==> config.mk <==
export PLATFORM = ihp-sg13g2
export DESIGN_NAME = celloutsig_pipe
export DESIGN_NICKNAME = d
export VERILOG_FILES = /design/src/rtl/celloutsig_pkg.sv /design/src/rtl/celloutsig_stage.sv /design/src/rtl/celloutsig_pipe.sv
export SDC_FILE = /design/constraint.sdc
export NUM_CORES = 1
export LEC_CHECK = 0
export ABC_AREA = 1
export BUFFER_PORTS_ARGS = -buffer_cell sg13g2_buf_4
export CORE_ASPECT_RATIO = 1.75
export CORE_MARGIN = 30
export CORE_UTILIZATION = 50
export CTS_CLUSTER_SIZE = 8
export DETAILED_ROUTE_END_ITERATION = 7
export PLACE_DENSITY_LB_ADDON = 0.25
export SLEW_MARGIN = 20
export SYNTH_ARGS = -nofsm -noshare
export SYNTH_HDL_FRONTEND = slang
export SYNTH_SLANG_ARGS = --single-unit
==> constraint.sdc <==
create_clock -name clk -period 9.24 [get_ports clk]
set_input_delay 0.462 -clock clk [delete_from_list [all_inputs] [get_ports clk]]
set_output_delay 0.462 -clock clk [all_outputs]
set_load 0.03 [all_outputs]
==> src/rtl/celloutsig_pkg.sv <==
// Shared types and the per-lane cell function for the celloutsig pipeline.
// Pure combinational helpers only; no state lives here.
package celloutsig_pkg;

  localparam int LANE_W = 32;

  typedef enum logic [1:0] {
    MODE_LEGACY = 2'd0,
    MODE_PARITY = 2'd1,
    MODE_FOLD   = 2'd2,
    MODE_PASS   = 2'd3
  } mode_e;

  function automatic logic [LANE_W-1:0] lane_cell(
    input mode_e             m,
    input logic [LANE_W-1:0] w,
    input logic [LANE_W-1:0] w_prev
  );
    logic [LANE_W-1:0] r;
    r = '0;
    case (m)
      MODE_LEGACY: r[0] = (w[31:30] != 2'b00) & w[17];
      MODE_PARITY: begin
        for (int i = 0; i < 4; i++) begin
          r[i] = ^w[8*i +: 8];
        end
      end
      MODE_FOLD:   r = w | w_prev;
      default:     r = w;
    endcase
    return r;
  endfunction

endpackage

==> src/rtl/celloutsig_stage.sv <==
// One pipeline register (valid + data); loads on en, holds otherwise.
// Latency 1 cycle; stalls by holding when en is low.
module celloutsig_stage #(
  parameter int W = 96
) (
  input  logic         clk,
  input  logic         rst,
  input  logic         en,
  input  logic         d_valid,
  input  logic [W-1:0] d_data,
  output logic         q_valid,
  output logic [W-1:0] q_data
);

  always_ff @(posedge clk or posedge rst) begin
    if (rst) begin
      q_valid <= 1'b0;
      q_data  <= '0;
    end else if (en) begin
      q_valid <= d_valid;
      q_data  <= d_data;
    end
  end

endmodule

==> src/rtl/celloutsig_pipe.sv <==
// Lane-wise cell function, STAGES-deep stallable pipeline, running signature and beat count.
// Latency STAGES cycles; whole pipe freezes while out_valid & ~out_ready.
module celloutsig_pipe
  import celloutsig_pkg::*;
#(
  parameter int DATA_W = 96,
  parameter int STAGES = 3,
  parameter int CNT_W  = 16
) (
  input  logic              clk,
  input  logic              rst,
  input  logic              in_valid,
  output logic              in_ready,
  input  logic [1:0]        mode,
  input  logic [DATA_W-1:0] in_data,
  output logic              out_valid,
  input  logic              out_ready,
  output logic [DATA_W-1:0] out_data,
  input  logic              clear,
  output logic [DATA_W-1:0] sig,
  output logic [CNT_W-1:0]  beat_cnt
);

  localparam int LANES = DATA_W / LANE_W;

  logic              adv;
  logic              hs;
  logic [DATA_W-1:0] cell_data;
  logic [STAGES:0]   stg_valid;
  logic [DATA_W-1:0] stg_data [0:STAGES];

  always_comb begin
    cell_data = '0;
    for (int k = 0; k < LANES; k++) begin
      cell_data[k*LANE_W +: LANE_W] = lane_cell(mode_e'(mode),
          in_data[k*LANE_W +: LANE_W],
          in_data[((k + LANES - 1) % LANES)*LANE_W +: LANE_W]);
    end
  end

  // Bubbles are never collapsed: one global advance keeps latency fixed at STAGES.
  assign adv      = ~(out_valid & ~out_ready);
  assign in_ready = adv & ~rst;

  assign stg_valid[0] = in_valid;
  assign stg_data[0]  = cell_data;

  for (genvar i = 0; i < STAGES; i++) begin : g_stage
    celloutsig_stage #(.W(DATA_W)) u_stage (
      .clk     (clk),
      .rst     (rst),
      .en      (adv),
      .d_valid (stg_valid[i]),
      .d_data  (stg_data[i]),
      .q_valid (stg_valid[i+1]),
      .q_data  (stg_data[i+1])
    );
  end

  assign out_valid = stg_valid[STAGES];
  assign out_data  = stg_data[STAGES];
  assign hs        = out_valid & out_ready;

  // clear wins over a coincident handshake; the beat still leaves the pipe.
  always_ff @(posedge clk or posedge rst) begin
    if (rst) begin
      sig      <= '0;
      beat_cnt <= '0;
    end else if (clear) begin
      sig      <= '0;
      beat_cnt <= '0;
    end else if (hs) begin
      sig <= {sig[DATA_W-2:0], sig[DATA_W-1]} ^ out_data;
      if (beat_cnt != '1) begin
        beat_cnt <= beat_cnt + CNT_W'(1);
      end
    end
  end

endmodule
-- Yosys cells after proc, flatten, opt, wreduce, memory -nomap -nowiden
Index checks and enable logic that the tools add are counted.
- flip-flop bits (word level): 403
- bits in latches: 0
- memory bits (writable): 0
- memory bits (read-only): 0
- input bits: 103
- output and inout port bits: 210
- logic and storage cells: 59
- memories kept: 0
- add/subtract/negate cells: 1
- multipliers: 0
- div/mod/pow operators: 0
- order comparisons: 0
- eq/ne operators: 3
- shift operators: 0
- multiplexer cells: 14
- bitwise operators: 13
- reductions and logical operators: 20
- operators by type and width (kind ; count):
    96-bit two-way mux ; 2
    28-bit one-hot mux with 2 select lines ; 3
    32-bit OR ; 3
    8-bit XOR reduction ; 12
    96-bit bitwise XOR ; 1
    16-bit two-way mux ; 3
    3-bit one-hot mux with 3 select lines ; 3
    16-bit by 1-bit adder with 16-bit output, second input constant ; 1
    16-bit != test, second input constant ; 1
    2-bit nonzero test ; 5
    1-bit one-hot mux with 3 select lines ; 3
    1-bit AND ; 6
    1-bit NOT ; 3
    2-bit by 1-bit == test with 1-bit output, second input constant ; 1
    2-bit == test, second input constant ; 1
    2-bit zero test ; 1
    2-bit AND reduction ; 1
    2-bit OR reduction ; 1

-- Longest topological paths before layout
Gate-level depths: netlist of run 1.
- word-level depth: 4
- depth in mapped cells: 12
- depth with buffers taken out: 10

-- Modules after synthesis
A second synthesis of run 1 with hierarchy kept.
- cell total of the unflattened synthesis: 2095
- area total of the unflattened synthesis: 35306.4 µm²
- modules (own cells, without submodules) (module ; instances ; cells each ; area each (µm²) ; sequential area each (µm²)):
    celloutsig_stage ; 3 ; 411 ; 7440.9 ; 4751.9
    celloutsig_pipe ; 1 ; 862 ; 12983.8 ; 5486.7

-- Least setup slack after synthesis of run 1
OpenSTA, ideal clock, no wires.
- path kind: flip-flop to flip-flop
- start point: reg beat_cnt[0]
- end point: reg beat_cnt[4]
- library setup time: 119 ps
- arrival: 1652 ps
- path slack: 7469 ps
- cell stages (with the launch flop): 13
- buffers on the path: 2
- period minus slack after synthesis: 1771 ps
- cell sequence: dfrbpq_1 > nand2_2 > nor3_2 > nand4_1 > nor3_2 > nand4_1 > nor3_2 > nand3_1 > buf_4 > nand2_2 > buf_16 > nand2_2 > nand2_2
- cells in the longest elaborated chain, start to end: 4
- RTL lines (item ; line ; text):
    start, declared ; celloutsig_pipe.sv:21 ; output logic [CNT_W-1:0] beat_cnt
    start signal, assigned ; celloutsig_pipe.sv:75 ; beat_cnt <= beat_cnt + CNT_W'(1);
    16-bit by 1-bit adder with 16-bit output ; celloutsig_pipe.sv:75 ;
    16-bit two-way mux ; celloutsig_pipe.sv:74 ; if (beat_cnt != '1) begin
    16-bit two-way mux ; celloutsig_pipe.sv:72 ; end else if (hs) begin
    16-bit two-way mux ; celloutsig_pipe.sv:69 ; end else if (clear) begin
Several ways; a longest one is shown, not always the timed one. The select of a mux whose other input is x is not followed.
A chain may end at the register's enable or synchronous reset.

-- Final worst setup path of run 1
- start point: reg beat_cnt[0]
- end point: reg beat_cnt[8]
The elaborated chain is that of the path after synthesis.

==> metrics.md, run 1 <==
| Metric | Value |
|---|---|
| Clk Latency, worst-skew pair | `0.29 ns` |
| RSZ-0062 raised after global routing | `no` |
| Clock power frac | `27.6%` |
| Final #Nets | `2351` |
| Post CTS Setup Buffer Count | `0` |
| FF-to-FF path depth | `11` |
| Fraction of layout cells with a size suffix above 1 | `17.9%` |
| Crit path launch type | `flip-flop` |
| Tap cell count | `0` |
| MaxCap Viol Count | `0` |
| Max rail drop VDD | `2830 µV` |
| Worst-Margin Slew | `0.410 ns` |
| Worst-path fanout max | `8` |
| Placed inst area | `0.0380 mm²` |
| Final hold slack | `0.289 ns` |
| Grt ovf | `0` |
| Post-synthesis cell type count | `21` |
| Type of the worst setup path | `flip-flop to flip-flop` |
| # H-tree levels | `3` |
| Via count | `13800` |
| Hold_sp | `g_stage[1].u_stage.q_data[93]$_DFFE_PP0N_` |
| Mapped Avg Cell Area | `18.6 µm²` |
| Register area share after synthesis | `60.2%` |
| Inserted Diodes | `0` |
| DIE HEIGHT | `399 µm` |
| Post-Syn Area | `0.0328 mm²` |
| Sw Ratio | `22.6%` |
| Via-to-Cell Ratio | `6.13` |
| DIE WIDTH | `254 µm` |
| CP Data Required Time | `9.41 ns` |
| Io pins | `313` |
| Cts hold-fix bufs | `0` |
| Clk sink count | `403` |
| Setup Viol. Count Final | `0` |
| I/O Buffers | `312` |
| First-pass GRT wire length | `112000 µm` |
| Power Dens Cells | `136 mW/mm²` |
| Critical Path End Type | `flip-flop` |
| Synth cell count leaders | `dfrbpq_1 (403), o21ai_1 (382), nand2_1 (202)` |
| Die area | `0.101 mm²` |
| Top cell by count, worst path | `nand2_2` |
| Total Wirelength | `75600 µm` |
| Pins over their fanout limit | `0` |
| Clk buf depth | `3` |
| Largest net degree at the start of global routing | `9` |
| Worst flop-to-flop path startpoint | `beat_cnt[0]$_DFFE_PP0P_` |
| Drt wl/cell | `33.6 µm` |
| HPWL Detailed | `62300 µm` |
| ANT nets after route | `0` |
| Syn_nets | `1870` |
| Period utilization | `25.7%` |
| Worst hold path class | `flip-flop to flip-flop` |
| Fin Setup TNS | `0 ns` |
| Number of warnings issued by yosys | `1` |
| Critical Path AT | `2.54 ns` |
| Ys flop type | `dfrbpq_1` |
| Fillers | `3124` |
| Reg2reg setup slack | `6.86 ns` |
| R2R Path End | `beat_cnt[8]$_DFFE_PP0P_` |
| Flop pwr share | `54.5%` |
| Final Max Slew Viols | `0` |
| Relative slew slack | `83.6%` |
| Psw | `1.26 mW` |
| Worst hold path endpoint | `g_stage[1].u_stage.q_data[93]$_DFFE_PP0N_` |
| Critical path's slowest cell | `nand3_1` |
| Remaining DRCs | `0` |
| Synth top area share | `60.2%` |
| Placed Cells | `2186` |
| Initial antenna violation count | `0` |
| Slowest cell delay on critical path | `0.30 ns` |
| Layout area overhead | `25.1%` |
| Gr usage total | `9.69%` |
| CTS tree | `built` |
| Status | `finished clean` |
| Initial Util | `50.5%` |
| Origin of the worst setup path | `beat_cnt[0]$_DFFE_PP0P_` |
| Root Buffer Master | `buf_16` |
| Core Region | `0.0649 mm²` |
| Row count | `89` |
| Final Cell Area | `0.0410 mm²` |
| Placer Congestion | `0.593` |
| Post_cts resized | `0` |
| CP cell instances | `nand2_2 > nor3_2 > nand4_1 > nor3_2 > nand4_1 > nor3_2 > nand3_1 > nand2_2 > buf_1 > nand2_2 > nand2_2` |
| Count leader, synth | `dfrbpq_1` |
| DR iter-0 viols | `840` |
| Worst Hold Path Cells | `2` |
| Cell taking the most area after synthesis | `dfrbpq_1` |
| Static Leak | `1820 nW` |
| Synth area leaders | `dfrbpq_1 (60%), o21ai_1 (11%), xnor2_1 (6.6%), mux2_1 (5.1%), nand2_1 (4.5%)` |
| Yosys reg bits | `403` |
| Fmax | `421 MHz` |
| Power Internal | `4.34 mW` |
| Combinational Power Share | `17.8%` |
| Clock Skews | `0.00705 ns` |
| Reg clk slew, reported paths | `0.02 ns` |
| Fin cells | `2252` |
| CTS Buf Count | `60` |
| Post-Synthesis Cells | `1767` |
| Post-layout minimum cycle time | `2.38 ns` |
| Drt pass-1 iters | `4` |
| Number of global-route vias before repair | `14400` |
| Final hold violation count | `0` |
flip-flops by register name, indices dropped and copies added, names as in the netlist:
signal                   count
sig                         96
g_stage.u_stage.q_data     288
g_stage.u_stage.q_valid      3
beat_cnt                    16
worst max path at each step:
stage | to | slack, ns | cells past startpoint
after CTS | beat_cnt[8]$_DFFE_PP0P_ | 6.90 | 11
after global routing | beat_cnt[7]$_DFFE_PP0P_ | 6.66 | 11
after global placement | g_stage[1].u_stage.q_data[84]$_DFFE_PP0N_ | 6.76 | 12
after detailed placement | g_stage[1].u_stage.q_data[83]$_DFFE_PP0N_ | 6.66 | 12
after floorplan | beat_cnt[0]$_DFFE_PP0P_ | 1.79 | 1
final | beat_cnt[8]$_DFFE_PP0P_ | 6.86 | 11
critical path: cells and delay by family (launching register included):
kind | cells | cell delay [ns]
buffers and inverters | 1 | 0.28
AND/OR/NAND/NOR | 10 | 1.73
flip-flops | 1 | 0.25
area by class of cell:
class | count | area [µm²] | area share [%]
clock buffer | 66 | 2990 | 7.30
inverter | 201 | 1090 | 2.67
multi-input combinational | 1062 | 11200 | 27.2
sequential | 403 | 19700 | 48.1
timing repair buffer | 520 | 6040 | 14.7
cell usage in the layout (no fill, tap or decap), drive strengths merged:
cell type,netlist,layout
nand4,2,2
a21oi,14,14
a21o,5,5
nand3,112,112
o21ai,382,382
inv,201,201
nor2b,6,6
buf,101,586
nor3,3,3
nand2,224,224
and2,1,1
nand3b,1,1
xnor2,148,148
dfrbpq,403,403
nor2,23,23
a22oi,14,14
mux2,92,92
xor2,35,35
kinds of logic after synthesis:
| family | synth area share (%) |
|---|---|
| mux | 5.09 |
| xor+xnor | 8.10 |
| flops | 60.2 |
| compound gates | 11.6 |
| buf+inv | 5.73 |
| simple gates | 9.26 |
per-layer routing:
| metal | share of wire [%] | track usage, % | vias up | routed length [µm] |
|---|---|---|---|---|
| Metal2 | 50 | 23.1 | 6417 | 38000 |
| Metal5 | 0 | 0 | - | 0 |
| Metal1 | - | - | 7119 | - |
| Metal4 | 2.1 | 0 | 0 | 1600 |
| Metal3 | 48 | 16.3 | 258 | 36000 |
power groups by stage:
stage,clock network [mW],logic (mW),registers [mW]
6_report,1.55,0.998,3.06
5_1_grt,1.62,1.08,3.09
4_1_cts,1.56,1.01,3.06
3_5_place_dp,0,1.01,3.08
3_3_place_gp,0,0.989,3.07
2_1_floorplan,0,0.405,3.24
stage by stage:
| step | power, mW | setup slack [ns] | util (%) |
|---|---|---|---|
| final | 5.60 | 6.86 | 63.2 |
| after global routing | 5.79 | 6.66 | 63.2 |
| after CTS | 5.63 | 6.90 | 63.2 |
| after detailed placement | 4.08 | 6.66 | 58.6 |
| after global placement | 4.06 | 6.76 | 58.6 |
| after floorplan | 3.64 | 1.79 | - |
Power figures use the tool's default switching activity.
==> run 2: changes to the inputs <==
ABC_AREA = 0   (was 1)
clock period = 2.3 ns   (was 9.24 ns; I/O delays follow)
==> metrics.md, run 2 <==
| Metric | Value |
|---|---|
| Status | `finished clean` |
| Number of warnings issued by yosys | `1` |
| Reg clk slew, reported paths | `0.03 ns` |
| Initial antenna violation count | `0` |
| Remaining DRCs | `0` |
| Pre-CTS setup slack | `0.769 ns` |
| Setup Viol. Count Final | `0` |
| Initial Util | `50.6%` |
| Root Buffer Master | `buf_16` |
| Post-synthesis cell type count | `28` |
| Worst hold path class | `input pin to flip-flop` |
| Clk buf depth | `3` |
| Period utilization | `71.8%` |
| Gr usage total | `9.89%` |
| Die area | `0.0998 mm²` |
| Setup WS post-layout | `0.649 ns` |
| Register area share after synthesis | `61.2%` |
| Drt pass-1 iters | `5` |
| Crit path launch type | `flip-flop` |
| Clk sink count | `403` |
| Critical Path End Type | `primary output` |
| Post-Synthesis Cells | `1545` |
| Yosys reg bits | `403` |
| Final core occ | `64.2%` |
| Final #Nets | `2150` |
| Tap cell count | `0` |
| Syn_nets | `1648` |
| Worst flop-to-flop path startpoint | `g_stage[2].u_stage.q_valid$_DFFE_PP0N_` |
| Max reg flops | `288` |
| Final Max Slew Viols | `0` |
| Post CTS Setup Buffer Count | `0` |
| Clock Skews | `0.00935 ns` |
| DR iter-0 viols | `795` |
| Total Wirelength | `75300 µm` |
| Synth top area share | `61.2%` |
| Synth area leaders | `dfrbpq_1 (61%), mux2_1 (11%), nor2_1 (4.6%), xor2_1 (4.5%), xnor2_1 (3.6%)` |
| Fillers | `2940` |
| Fmax | `606 MHz` |
| Critical Path AT | `1.54 ns` |
| CTS tree | `built` |
| Power Dens Cells | `598 mW/mm²` |
| Pins over their fanout limit | `0` |
| Biggest register | `g_stage.u_stage.q_data` |
| Largest regs | `g_stage.u_stage.q_data: 288 flops, sig: 96 flops, beat_cnt: 16 flops` |
| Post-layout minimum cycle time | `1.65 ns` |
| Placer Congestion | `0.605` |
| Most common cell after layout, fill and taps aside | `dfrbpq_1` |
| Post_cts resized | `0` |
| Fin Setup TNS | `0 ns` |
| Hold_sp | `in_data[77]` |
| DIE WIDTH | `252 µm` |
| Worst-path fanout max | `8` |
| CP Data Required Time | `2.18 ns` |
| MaxCap Viol Count | `0` |
| Origin of the worst setup path | `g_stage[2].u_stage.q_valid$_DFFE_PP0N_` |
| Core Region | `0.0637 mm²` |
| CTS Buf Count | `60` |
| Fraction of layout cells with a size suffix above 1 | `19.6%` |
| First-pass GRT wire length | `110000 µm` |
| Io pins | `313` |
| Inserted Diodes | `0` |
| # H-tree levels | `3` |
| Grt ovf | `0` |
| I/O Buffers | `312` |
| Most frequent cells in the layout | `dfrbpq_1 (403), buf_4 (317), nor2_1 (206)` |
| Cts hold-fix bufs | `5` |
| Row count | `88` |
| Via count | `12900` |
| Worst-Margin Slew | `0.566 ns` |
| Type of the worst setup path | `flip-flop to primary output` |
| Static Leak | `1780 nW` |
| Drt wl/cell | `36.7 µm` |
| RSZ-0062 raised after global routing | `no` |
| ANT nets after route | `0` |
| Layout area overhead | `26.8%` |
| Number of global-route vias before repair | `13600` |
| Clk Latency, worst-skew pair | `0.29 ns` |
| Final hold slack | `0.0334 ns` |
| Cell taking the most area after synthesis | `dfrbpq_1` |
| Post-Syn Area | `0.0323 mm²` |
| Count leader, synth | `dfrbpq_1` |
| Synth cell count leaders | `dfrbpq_1 (403), nor2_1 (206), mux2_1 (194)` |
| Max rail drop VDD | `8600 µV` |
| Final hold violation count | `0` |
| Via-to-Cell Ratio | `6.30` |
| DIE HEIGHT | `396 µm` |
| HPWL Detailed | `61700 µm` |
| Relative slew slack | `77.4%` |
| Largest net degree at the start of global routing | `9` |
| Mapped Avg Cell Area | `20.9 µm²` |
| Ys flop type | `dfrbpq_1` |
run 2: cells by family (layout without fill, tap and decap cells):
group	count (synthesis)	count (layout)	share of synthesized area, %
AO/OA/AOI/OAI	227	227	6.62
XOR/XNOR	180	180	8.10
buffers and inverters	101	607	2.32
flip-flops	403	403	61.2
multiplexers	194	194	10.9
AND/OR/NAND/NOR	440	440	10.8
run 2: layout make-up:
class | instances | area (µm²) | share of cell area, %
Sequential cell | 403 | 19700 | 48.3
Multi-Input combinational cell | 1041 | 11800 | 28.8
Timing Repair Buffer | 534 | 6340 | 15.5
Clock buffer | 66 | 2990 | 7.32
Inverter | 7 | 43.5 | 0.107
run 2: final timing paths:
path / to / slack (ns) / cells after the start
min in group asynchronous: g_stage[1].u_stage.q_data[72]$_DFFE_PP0N_ / 0.26 / 3
setup / recovery: in_ready / 0.65 / 6
hold / removal: g_stage[0].u_stage.q_data[77]$_DFFE_PP0N_ / 0.03 / 3
max in group asynchronous: sig[23]$_DFFE_PP0P_ / 1.35 / 6
hold reg to reg: g_stage[0].u_stage.q_data[91]$_DFFE_PP0N_ / 0.28 / 2
setup reg to reg: g_stage[0].u_stage.q_data[70]$_DFFE_PP0N_ / 0.76 / 5
run 2: power by group:
group	internal [mW]	switching [mW]
logic	2.57	2.54
clock network	4.16	2.07
registers	12.0	1.13
run 2: worst max-delay path, cell delays in order (launching register included):
cell	delay, ns
dfrbpq_1	0.23
nor2b_1	0.37
buf_8	0.19
buf_8	0.09
buf_1	0.18
nor2_1	0.07
buf_4	0.10
run 2: through the flow:
step                std cells  cell area, µm²  total power, mW
global route             2051           40900             25.3
detailed placement       1980           37800             18.4
CTS                      2051           40900             24.6
floorplan                1545           32300             15.9
finish                   2051           40900             24.5
global placement         1979           37800             18.3
run 2: routing by layer:
layer | global-route usage [%] | wire length, µm | vias up
Metal5 | 0 | 8 | -
Metal4 | 0.0653 | 1820 | 2
Metal3 | 16.6 | 36000 | 248
Metal2 | 23.6 | 37400 | 6068
Metal1 | - | - | 6606
